<file path="src/rtl/dmx_pkg.sv">
// Shared DMX write-path types and constants for the port-B write arbiter.
package dmx_pkg;

    localparam int unsigned DMX_PORTS  = 4;
    localparam int unsigned DMX_CH_MAX = 512;
    localparam int unsigned DMX_ADDR_W = 10;
    localparam int unsigned DMX_DATA_W = 8;

    typedef enum logic [0:0] {
        StArb,
        StClear
    } dmx_state_e;

    typedef struct packed {
        logic [1:0]            port;
        logic [DMX_ADDR_W-1:0] addr;
        logic [DMX_DATA_W-1:0] data;
    } dmx_wr_req_t;

    function automatic logic [DMX_PORTS-1:0] port_onehot(input logic [1:0] port);
        return 4'b0001 << port;
    endfunction

endpackage

</file>
<file path="src/rtl/dmx_wr_arbiter_if.sv">
// Requester-side write handshake bundle: packed per-requester valid/ready and payload.
interface dmx_wr_arbiter_if #(
    parameter int unsigned NUM_REQ = 3,
    parameter int unsigned ADDR_W  = 10
);
    logic [NUM_REQ-1:0]        req_valid;
    logic [NUM_REQ-1:0]        req_ready;
    logic [2*NUM_REQ-1:0]      req_port;
    logic [ADDR_W*NUM_REQ-1:0] req_addr;
    logic [8*NUM_REQ-1:0]      req_data;

    modport master (
        output req_valid,
        output req_port,
        output req_addr,
        output req_data,
        input  req_ready
    );

    modport slave (
        input  req_valid,
        input  req_port,
        input  req_addr,
        input  req_data,
        output req_ready
    );
endinterface

</file>
<file path="src/rtl/rr_arbiter.sv">
// Combinational round-robin picker: first valid requester at or after the pointer wins.
module rr_arbiter #(
    parameter int unsigned NUM_REQ = 3,
    parameter int unsigned IdxW    = 2
) (
    input  logic [NUM_REQ-1:0] valid_i,
    input  logic [IdxW-1:0]    ptr_i,
    input  logic               en_i,
    output logic [NUM_REQ-1:0] gnt_o,
    output logic [IdxW-1:0]    idx_o
);

    logic            found;
    logic [IdxW-1:0] j;

    always_comb begin
        gnt_o = '0;
        idx_o = '0;
        found = 1'b0;
        j     = '0;
        for (int unsigned k = 0; k < NUM_REQ; k++) begin
            j = IdxW'((32'(ptr_i) + k) % NUM_REQ);
            if (en_i && !found && valid_i[j]) begin
                found    = 1'b1;
                gnt_o[j] = 1'b1;
                idx_o    = j;
            end
        end
    end

endmodule

</file>
<file path="src/rtl/dmx_wr_arbiter.sv">
// EBR port-B write arbiter for the four DMX outputs: round-robin requesters plus a
// zero-fill clear sweeper that owns the bus while it runs.
module dmx_wr_arbiter
    import dmx_pkg::*;
#(
    parameter int unsigned NUM_REQ = 3,
    parameter int unsigned CH_MAX  = DMX_CH_MAX,
    parameter int unsigned ADDR_W  = DMX_ADDR_W
) (
    input  logic                   clk,
    input  logic                   rst_n,
    dmx_wr_arbiter_if.slave        req_if,
    input  logic                   clr_start,
    input  logic [DMX_PORTS-1:0]   clr_mask,
    output logic                   clr_busy,
    output logic                   clr_done,
    output logic [ADDR_W-1:0]      ebr_addr,
    output logic [DMX_DATA_W-1:0]  ebr_data,
    output logic [DMX_PORTS-1:0]   ebr_wr,
    output logic                   err_drop
);

    localparam int unsigned IdxW = (NUM_REQ > 1) ? $clog2(NUM_REQ) : 1;

    dmx_state_e             state_q, state_d;
    logic [IdxW-1:0]        ptr_q, ptr_d;
    logic [ADDR_W-1:0]      cnt_q, cnt_d;
    logic [DMX_PORTS-1:0]   mask_q, mask_d;
    logic [ADDR_W-1:0]      addr_q, addr_d;
    logic [DMX_DATA_W-1:0]  data_q, data_d;
    logic [DMX_PORTS-1:0]   wr_q, wr_d;
    logic                   busy_q, busy_d;
    logic                   done_q, done_d;
    logic                   err_q, err_d;

    logic                   clr_go;
    logic                   arb_en;
    logic [NUM_REQ-1:0]     gnt;
    logic [IdxW-1:0]        gnt_idx;
    logic [1:0]             sel_port;
    logic [ADDR_W-1:0]      sel_addr;
    logic [DMX_DATA_W-1:0]  sel_data;

    // A real clear request steals the cycle from the requesters.
    assign clr_go = clr_start && (clr_mask != '0);
    assign arb_en = (state_q == StArb) && !clr_go;

    rr_arbiter #(
        .NUM_REQ (NUM_REQ),
        .IdxW    (IdxW)
    ) u_rr (
        .valid_i (req_if.req_valid),
        .ptr_i   (ptr_q),
        .en_i    (arb_en),
        .gnt_o   (gnt),
        .idx_o   (gnt_idx)
    );

    assign req_if.req_ready = gnt;

    always_comb begin
        sel_port = '0;
        sel_addr = '0;
        sel_data = '0;
        for (int i = 0; i < NUM_REQ; i++) begin
            if (gnt[i]) begin
                sel_port = req_if.req_port[2*i +: 2];
                sel_addr = req_if.req_addr[ADDR_W*i +: ADDR_W];
                sel_data = req_if.req_data[8*i +: 8];
            end
        end
    end

    always_comb begin
        state_d = state_q;
        ptr_d   = ptr_q;
        cnt_d   = cnt_q;
        mask_d  = mask_q;
        addr_d  = addr_q;
        data_d  = data_q;
        wr_d    = '0;
        busy_d  = 1'b0;
        done_d  = 1'b0;
        err_d   = 1'b0;
        unique case (state_q)
            StArb: begin
                if (clr_go) begin
                    state_d = StClear;
                    mask_d  = clr_mask;
                    cnt_d   = '0;
                    wr_d    = clr_mask;
                    addr_d  = '0;
                    data_d  = '0;
                    busy_d  = 1'b1;
                end else if (|gnt) begin
                    ptr_d  = (gnt_idx == IdxW'(NUM_REQ - 1)) ? '0 : gnt_idx + 1'b1;
                    addr_d = sel_addr;
                    data_d = sel_data;
                    if (32'(sel_addr) < CH_MAX) begin
                        wr_d = port_onehot(sel_port);
                    end else begin
                        err_d = 1'b1;
                    end
                end
            end
            StClear: begin
                // cnt_q tracks the address currently on the bus.
                if (cnt_q == ADDR_W'(CH_MAX - 1)) begin
                    state_d = StArb;
                    cnt_d   = '0;
                    done_d  = 1'b1;
                end else begin
                    cnt_d  = cnt_q + 1'b1;
                    wr_d   = mask_q;
                    addr_d = cnt_q + 1'b1;
                    data_d = '0;
                    busy_d = 1'b1;
                end
            end
            default: state_d = StArb;
        endcase
    end

    always_ff @(posedge clk or negedge rst_n) begin
        if (!rst_n) begin
            state_q <= StArb;
            ptr_q   <= '0;
            cnt_q   <= '0;
            mask_q  <= '0;
            addr_q  <= '0;
            data_q  <= '0;
            wr_q    <= '0;
            busy_q  <= 1'b0;
            done_q  <= 1'b0;
            err_q   <= 1'b0;
        end else begin
            state_q <= state_d;
            ptr_q   <= ptr_d;
            cnt_q   <= cnt_d;
            mask_q  <= mask_d;
            addr_q  <= addr_d;
            data_q  <= data_d;
            wr_q    <= wr_d;
            busy_q  <= busy_d;
            done_q  <= done_d;
            err_q   <= err_d;
        end
    end

    assign ebr_addr = addr_q;
    assign ebr_data = data_q;
    assign ebr_wr   = wr_q;
    assign clr_busy = busy_q;
    assign clr_done = done_q;
    assign err_drop = err_q;

endmodule

</file>
<file path="src/flat_wrapper.sv">
// flat-port wrapper written by rule: the top's interface ports become plain ports
module dmx_wr_arbiter_flat import dmx_pkg::*;
#(
    parameter int unsigned NUM_REQ = 3,
    parameter int unsigned CH_MAX  = DMX_CH_MAX,
    parameter int unsigned ADDR_W  = DMX_ADDR_W
)
  (clk, rst_n, clr_start, clr_mask, clr_busy, clr_done, ebr_addr, ebr_data, ebr_wr, err_drop, req_if_req_valid, req_if_req_port, req_if_req_addr, req_if_req_data, req_if_req_ready);
  dmx_wr_arbiter_if #(.NUM_REQ(NUM_REQ), .ADDR_W(ADDR_W)) req_if_i ();
  input  logic clk;
  input  logic rst_n;
  input  logic clr_start;
  input  logic [DMX_PORTS-1:0] clr_mask;
  output logic clr_busy;
  output logic clr_done;
  output logic [ADDR_W-1:0] ebr_addr;
  output logic [DMX_DATA_W-1:0] ebr_data;
  output logic [DMX_PORTS-1:0] ebr_wr;
  output logic err_drop;
  input wire logic [$bits(req_if_i.req_valid)-1:0] req_if_req_valid;
  input wire logic [$bits(req_if_i.req_port)-1:0] req_if_req_port;
  input wire logic [$bits(req_if_i.req_addr)-1:0] req_if_req_addr;
  input wire logic [$bits(req_if_i.req_data)-1:0] req_if_req_data;
  output wire logic [$bits(req_if_i.req_ready)-1:0] req_if_req_ready;
  assign req_if_i.req_valid = req_if_req_valid;
  assign req_if_i.req_port = req_if_req_port;
  assign req_if_i.req_addr = req_if_req_addr;
  assign req_if_i.req_data = req_if_req_data;
  assign req_if_req_ready = req_if_i.req_ready;
  dmx_wr_arbiter #(.NUM_REQ(NUM_REQ), .CH_MAX(CH_MAX), .ADDR_W(ADDR_W)) u_core (.clk(clk), .rst_n(rst_n), .req_if(req_if_i), .clr_start(clr_start), .clr_mask(clr_mask), .clr_busy(clr_busy), .clr_done(clr_done), .ebr_addr(ebr_addr), .ebr_data(ebr_data), .ebr_wr(ebr_wr), .err_drop(err_drop));
endmodule
</file>
<file path="config.mk">
export PLATFORM = ihp-sg13g2
export DESIGN_NAME = dmx_wr_arbiter_flat
export DESIGN_NICKNAME = d
export VERILOG_FILES = /design/src/rtl/dmx_pkg.sv /design/src/rtl/dmx_wr_arbiter_if.sv /design/src/rtl/rr_arbiter.sv /design/src/rtl/dmx_wr_arbiter.sv /design/src/flat_wrapper.sv
export SDC_FILE = /design/constraint.sdc
export NUM_CORES = 1
export LEC_CHECK = 0
export BUFFER_PORTS_ARGS = -buffer_cell sg13g2_buf_2
export CORE_AREA = 20 20 98 139
export DETAILED_ROUTE_END_ITERATION = 8
export DIE_AREA = 0 0 118 159
export PLACE_DENSITY = 0.8
export SETUP_SLACK_MARGIN = 0.3
export SLEW_MARGIN = 10
export SYNTH_ARGS = -nofsm -noshare
export SYNTH_HDL_FRONTEND = slang
export SYNTH_SLANG_ARGS = --single-unit
</file>
<file path="constraint.sdc">
create_clock -name clk -period 1.3 [get_ports clk]
set_input_delay 0.26 -clock clk [delete_from_list [all_inputs] [get_ports clk]]
set_output_delay 0.26 -clock clk [all_outputs]
set_load 0.005 [all_outputs]
</file>
==> impl_results.md, run 1 <==
* Clk sink count at 41
* Largest net degree at the start of global routing at 9
* Fmax at 0.720 GHz
* Yosys cell types at 29
* Global-route wire length before repair at 14.8 mm
* Post-synthesis instance total at 219
* Max VDD drop at 4.88 mV
* Wire per inst at 25.6 um
* Initial Util at 44.3%
* Final Hold Vio Count at 0
* Slew @ Worst Pin at 0.239 ns
* Layout cell share with drive strength beyond 1 at 36.0%
* Residual DRC at 0
* WP data arrival at 1.13 ns
* Die Wd at 118 um
* Leak at 240 nW
* Number of max-cap violations at 0
* Worst path required time at 1.04 ns
* First drt pass iteration count at 4
* Iteration-0 DRC count of the detailed router at 111
* Antenna violations before repair at 0
* Status: finished, violations left
* Cell Rows at 30
* Avg Cell Area, Syn at 17.8 um2
* Critical path capture point type: output pin
* Mapped Area at 3900 um2
* GP Congestion at 0.580
* Max-fanout violation count at 0
* Final Cycle Share at 107%
* # Taps at 0
* Synth area leader: dfrbpq_1
* Grt total ovfl at 0
* Via count at 2,214
* Io pins at 98
* Area share of the largest cell type after synthesis at 51.4%
* IO Port Bufs at 97
* Critical Path Source Type: flop
* Mapped Nets at 289
* Die Ht at 159 um
* Drt total wl at 10.2 mm
* Design Area, Final at 5720 um2
* Most frequent cells in the layout: buf_2 (100), buf_1 (55), dfrbpq_1 (37)
* Seq cells post-synth at 41
* Sequential fraction of the synthesis area at 51.4%
* Final Setup Violations at 25
* CTS Root Buffer Type: buf_4
* PnR worst setup slack at -0.0888 ns
* Number of buffers created by CTS at 9
* Most common cell after layout, fill and taps aside: buf_2
* Hold_ws at 0.235 ns
* Core area at 8820 um2
* DP HPWL at 7.89 mm
* Slew margin rel. at 90.5%
* CTS Buffer Depth at 2
* Failing checks: setup timing
* Count of final max-slew check failures at 0
* Clock Skew at 0.00443 ns
* Worst Path Max Fanout at 3
* Fill cells at 446
* H-tree depth at 3
* Clock transition at path regs at 0.04 ns
* Number of global-route vias before repair at 2,175
* Kind of critical path: flop to output pin
* Die Area at 18,800 um2
* Power consumption at 0.00378 W
* Post-DP Area at 5150 um2
* Layout area overhead at 46.4%
* CTS tree: done
* Place WS at -0.168 ns
* Tot GR Track Use at 7.34%
* Antenna cells at 0
* CTS Hold Bufs at 0
* Vias/cell at 5.58
* Synth Warn # at 1
* Antenna Nets Post-Route at 0
* Worst-Skew Late Latency at 0.23 ns
* RSZ-0062 raised after global routing: true
* Worst Hold Class: primary input to flop
* Top post-synthesis cells by area: dfrbpq_1 (51%), a22oi_1 (4.7%), mux2_1 (4.6%)
* Power per cell area at 661 nW/um2
* Tmin final at 1.39 ns
* Layout Nets at 462
==> stage by stage <==
stage / cells / setup TNS, ns / util, %
2_1_floorplan: 219 / -0.0970 / -
3_3_place_gp: 364 / -2.82 / 58.4
3_5_place_dp: 364 / -3.26 / 58.4
4_1_cts: 392 / -1.23 / 63.1
5_1_grt: 397 / -4.02 / 64.8
6_report: 397 / -1.04 / 64.8
==> worst max-delay path, stage by stage (launching register included) <==
cell	delay, ns
dfrbpq_1	0.19
buf_1	0.07
nand2b_1	0.10
a221oi_1	0.18
and2_2	0.16
buf_8	0.08
buf_16	0.06
buf_8	0.06
==> cell usage after synthesis, drive strengths merged <==
library cell / count
dfrbpq: 41
inv: 19
nand2: 18
a22oi: 17
o21ai: 16
a221oi: 12
nor2: 12
buf: 11
a21o: 10
mux2: 10
and2: 9
a21oi: 7
xor2: 6
nand2b: 5
nand3: 5
nand3b: 4
and3: 3
and4: 3
nor2b: 3
nor3: 3
xnor2: 3
nand4: 1
or4: 1
==> what timing repair did <==
action | CTS | global route
setup buffers | 12 | 5
setup endpoints to repair | 30 | 36
resized for setup | 17 | 14
pin swaps | 11 | 10
==> layer usage <==
metal | track usage [%] | vias to the layer above | routed length (um)
Metal1 | - | 1171 | -
Metal2 | 20.9 | 974 | 6060
Metal5 | 0 | - | 2
Metal3 | 9.84 | 67 | 3840
Metal4 | 0 | 2 | 263
==> flip-flops by register name, indices dropped and copies added (netlist names) <==
signal           flops
u_core.err_drop      1
u_core.ebr_wr        4
u_core.state_q       1
u_core.ebr_data      8
u_core.cnt_q        10
u_core.mask_q        4
u_core.clr_done      1
u_core.ptr_q         2
u_core.ebr_addr     10
==> power by group <==
part / switching (W) / total, W / internal (W)
Combinational: 0.000442 / 0.000969 / 0.000527
Sequential: 0.0000958 / 0.00226 / 0.00217
Clock: 0.000279 / 0.000549 / 0.000270
Total: 0.000817 / 0.00378 / 0.00296
==> final timing paths <==
| kind | from | end | slack [ns] | cells past startpoint |
|---|---|---|---|---|
| hold / removal | req_if_req_data[20] | u_core.ebr_data[4] | 0.23 | 3 |
| hold reg to reg | u_core.ebr_data[7] | u_core.ebr_data[7] | 0.30 | 2 |
| setup reg to reg | u_core.ptr_q[1] | u_core.ebr_data[5] | -0.06 | 10 |
| min in group asynchronous | rst_n | u_core.mask_q[0] | 0.28 | 1 |
| max in group asynchronous | rst_n | u_core.ebr_data[7] | 0.68 | 3 |
| setup / recovery | u_core.ptr_q[1] | req_if_req_ready[1] | -0.09 | 7 |
==> area by class of cell <==
cell class / count / area (um2) / share of cell area [%]
Sequential cell: 41 / 2020 / 35.3
Timing Repair Buffer: 173 / 1770 / 31.0
Multi-Input combinational cell: 148 / 1650 / 28.9
Clock buffer: 9 / 131 / 2.29
Inverter: 19 / 109 / 1.90
Clock inverter: 7 / 38.1 / 0.667
==> cells by family after synthesis <==
kind of cell    count (synthesis)  synth area share, %
compound gates                 62                 18.1
xor+xnor                        9                 3.35
buf+inv                        30                 6.88
flops                          41                 51.4
mux                            10                 4.65
simple gates                   67                 15.6
Power figures use the tool's default switching activity.
==> run 2, diff against run 1 <==
Settings changed: MAX_ROUTING_LAYER set to Metal4.
==> impl_results.md, run 2 (synthesis results as in run 1) <==
* Number of buffers created by CTS at 9 (unchanged)
* Slew margin rel. at 90.3% (-0.17 points)
* Die Wd at 118 um (unchanged)
* CTS Root Buffer Type: buf_4
* Hold_ws at 0.235 ns (+0.0000900 ns)
* Drt total wl at 10.2 mm (+0.30%)
* Layout Nets at 461 (-0.22%)
* Die Area at 18,800 um2 (unchanged)
* Number of max-cap violations at 0 (unchanged)
* Antenna Nets Post-Route at 0 (unchanged)
* R2r setup slk at -0.07 ns (about the same)
* Power per cell area at 662 nW/um2 (+0.16%)
* Most frequent cells in the layout: buf_2 (103), buf_1 (51), dfrbpq_1 (37)
* Number of global-route vias before repair at 2,189 (+0.64%)
* Design Area, Final at 5700 um2 (-0.19%)
* Tmin final at 1.40 ns (+0.0159 ns)
* Most common cell after layout, fill and taps aside: buf_2
* Fin cells at 396 (-0.25%)
* Layout cell share with drive strength beyond 1 at 36.9% (+0.85 points)
* Inst Count DP at 364 (unchanged)
* CTS tree: done
* Io pins at 98 (unchanged)
* Die Ht at 159 um (unchanged)
* # Taps at 0 (unchanged)
* Slew @ Worst Pin at 0.243 ns (+0.00436 ns)
* H-tree depth at 3 (unchanged)
* Vias/cell at 5.49 (-1.6%)
* CTS Buffer Depth at 2 (unchanged)
* Layout area overhead at 46.1%
* Status: finished, violations left
* Critical path capture point type: output pin
* Antenna cells at 0 (unchanged)
* Fill cells at 443 (-0.67%)
* Max-fanout violation count at 0 (unchanged)
* RSZ-0062 raised after global routing: true
* IO Port Bufs at 97 (unchanged)
* Iteration-0 DRC count of the detailed router at 123 (+11%)
* GP Congestion at 0.728 (+26%)
* WP data arrival at 1.14 ns (about the same)
* Total negative slack at -0.903 ns (+0.134 ns)
* Worst path required time at 1.04 ns (about the same)
* Cell Rows at 30 (unchanged)
* Global-route wire length before repair at 14.8 mm (about the same)
* Final Cycle Share at 108% (+1.2 points)
* Place WS at -0.168 ns (unchanged)
* Residual DRC at 0 (unchanged)
* Grt total ovfl at 0 (unchanged)
* Clk sink count at 41 (unchanged)
* First drt pass iteration count at 4 (unchanged)
* Post-DP Area at 5150 um2 (unchanged)
* Worst Hold Class: primary input to flop
* Initial Util at 44.3% (unchanged)
* Wire per inst at 25.8 um (+0.56%)
* Leak at 241 nW (+0.41%)
* Final Hold Vio Count at 0 (unchanged)
* PnR worst setup slack at -0.105 ns (-0.0159 ns)
* Worst Path Max Fanout at 3 (unchanged)
* Largest net degree at the start of global routing at 9 (unchanged)
* DP HPWL at 7.89 mm (unchanged)
* Count of final max-slew check failures at 0 (unchanged)
* Tot GR Track Use at 10.2% (+2.9 points)
* Clock Skew at 0.00435 ns (-0.0000791 ns)
* Clock transition at path regs at 0.04 ns (about the same)
* Final Setup Violations at 23 (-8.0%)
* Kind of critical path: flop to output pin
* Fmax at 0.712 GHz (-1.1%)
* Via count at 2,173 (-1.9%)
* Antenna violations before repair at 0 (unchanged)
* Failing checks: setup timing
* Max VDD drop at 4.87 mV (-0.19%)
* Core area at 8820 um2 (unchanged)
* Worst-Skew Late Latency at 0.23 ns (about the same)
* Critical Path Source Type: flop
-- run 2: cell types whose count changed in the layout (fill, tap and decap cells not counted), sizes merged --
cell,previous run,this run
buf,182,181
-- run 2: final timing paths --
| path | start | to | depth (start not counted) |
|---|---|---|---|
| setup / recovery | u_core.ptr_q[1] | req_if_req_ready[1] | 7 |
| hold / removal | req_if_req_data[20] | u_core.ebr_data[4] | 3 |
| setup reg to reg | u_core.ptr_q[1] | u_core.ebr_addr[5] | 10 |
| hold reg to reg | u_core.ebr_data[7] | u_core.ebr_data[7] | 2 |
| max in group asynchronous | rst_n | u_core.ebr_data[7] | 3 |
| min in group asynchronous | rst_n | u_core.mask_q[0] | 1 |
-- run 2: through the flow --
stage / total power [W] / util, %
after CTS: 0.00376 / 63.1
after floorplan: 0.00277 / -
after global routing: 0.00398 / 64.7
final: 0.00378 / 64.7
after global placement: 0.00314 / 58.4
after detailed placement: 0.00318 / 58.4
-- run 2: report_power, final --
part           switching, W  internal (W)
clock network      0.000281      0.000270
logic              0.000443      0.000525
registers         0.0000938       0.00217
total              0.000818       0.00296
-- run 2: worst max-delay path, stage by stage, from the launching register on --
cell and delay (ns):
dfrbpq_1 0.18, buf_1 0.07, nand2b_1 0.10, a221oi_1 0.19, and2_2 0.17, buf_8 0.08
buf_16 0.06, buf_8 0.06
-- run 2: final cells by class --
cell class / instances / area, um2 / area share [%]
Clock buffer: 9 / 131 / 2.29
Clock inverter: 7 / 38.1 / 0.668
Inverter: 19 / 109 / 1.91
Multi-Input combinational cell: 148 / 1650 / 29.0
Sequential cell: 41 / 2020 / 35.3
Timing Repair Buffer: 172 / 1760 / 30.8
-- run 2: layer usage --
| layer | up-vias | share of wire (%) | global-route usage, % | routed length [um] |
|---|---|---|---|---|
| Metal5 | - | 0 | - | 0 |
| Metal4 | 0 | 2.8 | 0 | 289 |
| Metal3 | 58 | 37 | 9.84 | 3810 |
| Metal2 | 951 | 60 | 20.9 | 6100 |
| Metal1 | 1164 | - | - | - |
-- run 2: what timing repair did --
action | in CTS | in global routing
setup endpoints to repair | 30 | 36
gates resized for setup | 17 | 16
setup buffers | 12 | 4
pin swaps | 11 | 11
hold buffers | 0 | 0
cloned | 0 | 0
==> run 3, diff against run 2 <==
--- a/config.mk
+++ b/config.mk
@@ -8,7 +8,9 @@
 export BUFFER_PORTS_ARGS = -buffer_cell sg13g2_buf_2
-export CORE_AREA = 20 20 98 139
+export CELL_PAD_IN_SITES_DETAIL_PLACEMENT = 0
+export CELL_PAD_IN_SITES_GLOBAL_PLACEMENT = 1
+export CORE_AREA = 20 20 109 156
 export DETAILED_ROUTE_END_ITERATION = 8
-export DIE_AREA = 0 0 118 159
+export DIE_AREA = 0 0 129 176
 export MAX_ROUTING_LAYER = Metal4
-export PLACE_DENSITY = 0.8
+export PLACE_DENSITY = 0.79
 export SETUP_SLACK_MARGIN = 0.3
==> constraint.sdc (replaced) <==
create_clock -name clk -period 1.3 [get_ports clk]
set_input_delay 0.13 -clock clk [delete_from_list [all_inputs] [get_ports clk]]
set_output_delay 0.13 -clock clk [all_outputs]
set_load 0.005 [all_outputs]
==> impl_results.md, run 3 (synthesis results as in run 1) <==
* H-tree depth at 3 (unchanged)
* CP top delay family: simple AND/OR/NAND/NOR gates
* Global-route wire length before repair at 15.3 mm (+3.4%)
* Buf+Inv Stages, Crit Path at 2 (-2)
* Residual DRC at 0 (unchanged)
* Fmax at 0.804 GHz (+13%)
* Number of max-cap violations at 0 (unchanged)
* Die Area at 22,700 um2 (+21%)
* Post-DP Area at 5030 um2 (-2.4%)
* Tot GR Track Use at 8.70% (-1.5 points)
* DP HPWL at 8.23 mm (+4.3%)
* Cell Rows at 35 (+17%)
* Antenna violations before repair at 0 (unchanged)
* Final Hold Vio Count at 0 (unchanged)
* Critical path capture point type: flop
* Final Cycle Share at 95.7% (-12 points)
* Initial Util at 33.2% (-11 points)
* Via count at 2,088 (-3.9%)
* Total negative slack at 0 ns (+0.903 ns)
* Die Ht at 176 um (+11%)
* Layout cell share with drive strength beyond 1 at 39.6% (+2.8 points)
* WP data arrival at 1.36 ns (+0.22 ns)
* Drt total wl at 10.1 mm (-0.48%)
* Power per cell area at 675 nW/um2 (+2.0%)
* WL Metal3 at 4.14 mm (+8.9%)
* CTS tree: done
* Count of final max-slew check failures at 0 (unchanged)
* Layout Nets at 451 (-2.2%)
* CTS Root Buffer Type: buf_4
* Final Setup Violations at 0 (-100%)
* Die Wd at 129 um (+9.3%)
* CTS Hold Bufs at 0 (unchanged)
* GP Congestion at 0.707 (-2.9%)
* Fill cells at 724 (+63%)
* Clk sink count at 41 (unchanged)
* IO Port Bufs at 97 (unchanged)
* Worst Hold Class: primary input to flop
* Worst Path Max Fanout at 4 (+1)
* Leak at 419 nW (+74%)
* Worst-path cell chain: nor2b_2 -> a221oi_1 -> and2_2 -> nor3_2 -> nand3b_1 -> buf_4 -> buf_2 -> mux2_1
* Critical Path Source Type: flop
* Kind of critical path: flop to flop
* Layout area overhead at 43.1%
* Clock Skew at 0.00663 ns (+0.00229 ns)
* Clock transition at path regs at 0.05 ns (about the same)
* Design Area, Final at 5590 um2 (-2.1%)
* Number of buffers created by CTS at 9 (unchanged)
* Most frequent cells in the layout: buf_2 (105), buf_1 (42), dfrbpq_1 (34)
* Iteration-0 DRC count of the detailed router at 98 (-20%)
* Slew @ Worst Pin at 0.241 ns (-0.00205 ns)
* RSZ-0062 raised after global routing: true
* Worst path required time at 1.42 ns (+0.38 ns)
* CTS Buffer Depth at 2 (unchanged)
* Max-fanout violation count at 0 (unchanged)
* Antenna cells at 0 (unchanged)
* Slowest-stage cell, CP: dfrbpq_2
* First drt pass iteration count at 4 (unchanged)
* CP peak stage delay at 0.20 ns (about the same)
* Metal4 wire length at 160 um (-45%)
* Number of global-route vias before repair at 2,241 (+2.4%)
* Vias/cell at 5.41 (-1.4%)
* Wire per inst at 26.3 um (+2.1%)
* Status: finished clean
* Tmin final at 1.24 ns (-0.160 ns)
* Core area at 11,700 um2 (+33%)
* Most common cell after layout, fill and taps aside: buf_2
* Io pins at 98 (unchanged)
* Largest net degree at the start of global routing at 9 (unchanged)
* WL Metal2 at 5.84 mm (-4.2%)
* # Taps at 0 (unchanged)
* Grt total ovfl at 0 (unchanged)
* Slew margin rel. at 90.4% (about the same)
* Worst-Skew Late Latency at 0.23 ns (about the same)
* Antenna Nets Post-Route at 0 (unchanged)
* Max VDD drop at 7.31 mV (+50%)
==> run 3: path summary, 6_finish.rpt <==
path / from / end / slack [ns] / depth (start not counted)
min in group asynchronous: rst_n / u_core.ebr_addr[0] / 0.13 / 1
worst max-delay path: u_core.ptr_q[1] / u_core.ebr_addr[1] / 0.06 / 8
max in group asynchronous: rst_n / u_core.ebr_addr[5] / 0.76 / 3
worst min register to register: u_core.cnt_q[9] / u_core.clr_done / 0.29 / 1
worst max register to register: u_core.ptr_q[1] / u_core.ebr_addr[1] / 0.06 / 8
worst min-delay path: req_if_req_data[9] / u_core.ebr_data[1] / 0.10 / 3
==> run 3: area by class of cell <==
type,instances,area (um2),share of cell area [%]
multi-input combinational,148,1670,29.9
inverter,19,111,1.98
clock inverter,7,38.1,0.682
clock buffer,9,131,2.34
timing repair buffer,162,1610,28.9
sequential,41,2020,36.2
==> run 3: metrics by stage <==
stage / worst slack (ns) / utilization (%) / total power, W / cells / hold WS, ns
after floorplan: -0.00815 / - / 0.00279 / 219 / 0.227
final: 0.0558 / 47.6 / 0.00377 / 386 / 0.101
after global routing: -0.0339 / 47.6 / 0.00398 / 386 / 0.0786
after global placement: -0.0770 / 42.8 / 0.00312 / 351 / 0.274
after CTS: 0.0595 / 47.2 / 0.00379 / 383 / 0.0871
after detailed placement: -0.113 / 42.8 / 0.00314 / 351 / 0.283
==> run 3: report_power, final <==
| group | internal [W] | switching, W |
|---|---|---|
| clock | 0.000270 | 0.000303 |
| sequential | 0.00217 | 0.000104 |
| combinational | 0.000508 | 0.000416 |
| total | 0.00295 | 0.000823 |
==> run 3: tightest hold or removal path, cell delays in order <==
cell and delay, ns:
buf_2 0.05, a221oi_1 0.06, o21ai_1 0.03
==> run 3: layer usage <==
metal	global-route usage, %	part of all wire [%]
Metal2	16.9	58
Metal3	9.14	41
Metal4	0	1.6
Metal5	-	0
==> run 3: what timing repair did <==
item | in CTS | in global routing
setup buffers | 16 | 3
resized for setup | 34 | 7
endpoints found under the setup margin | 31 | 34
pin swaps | 17 | 6
gates cloned | 0 | 0
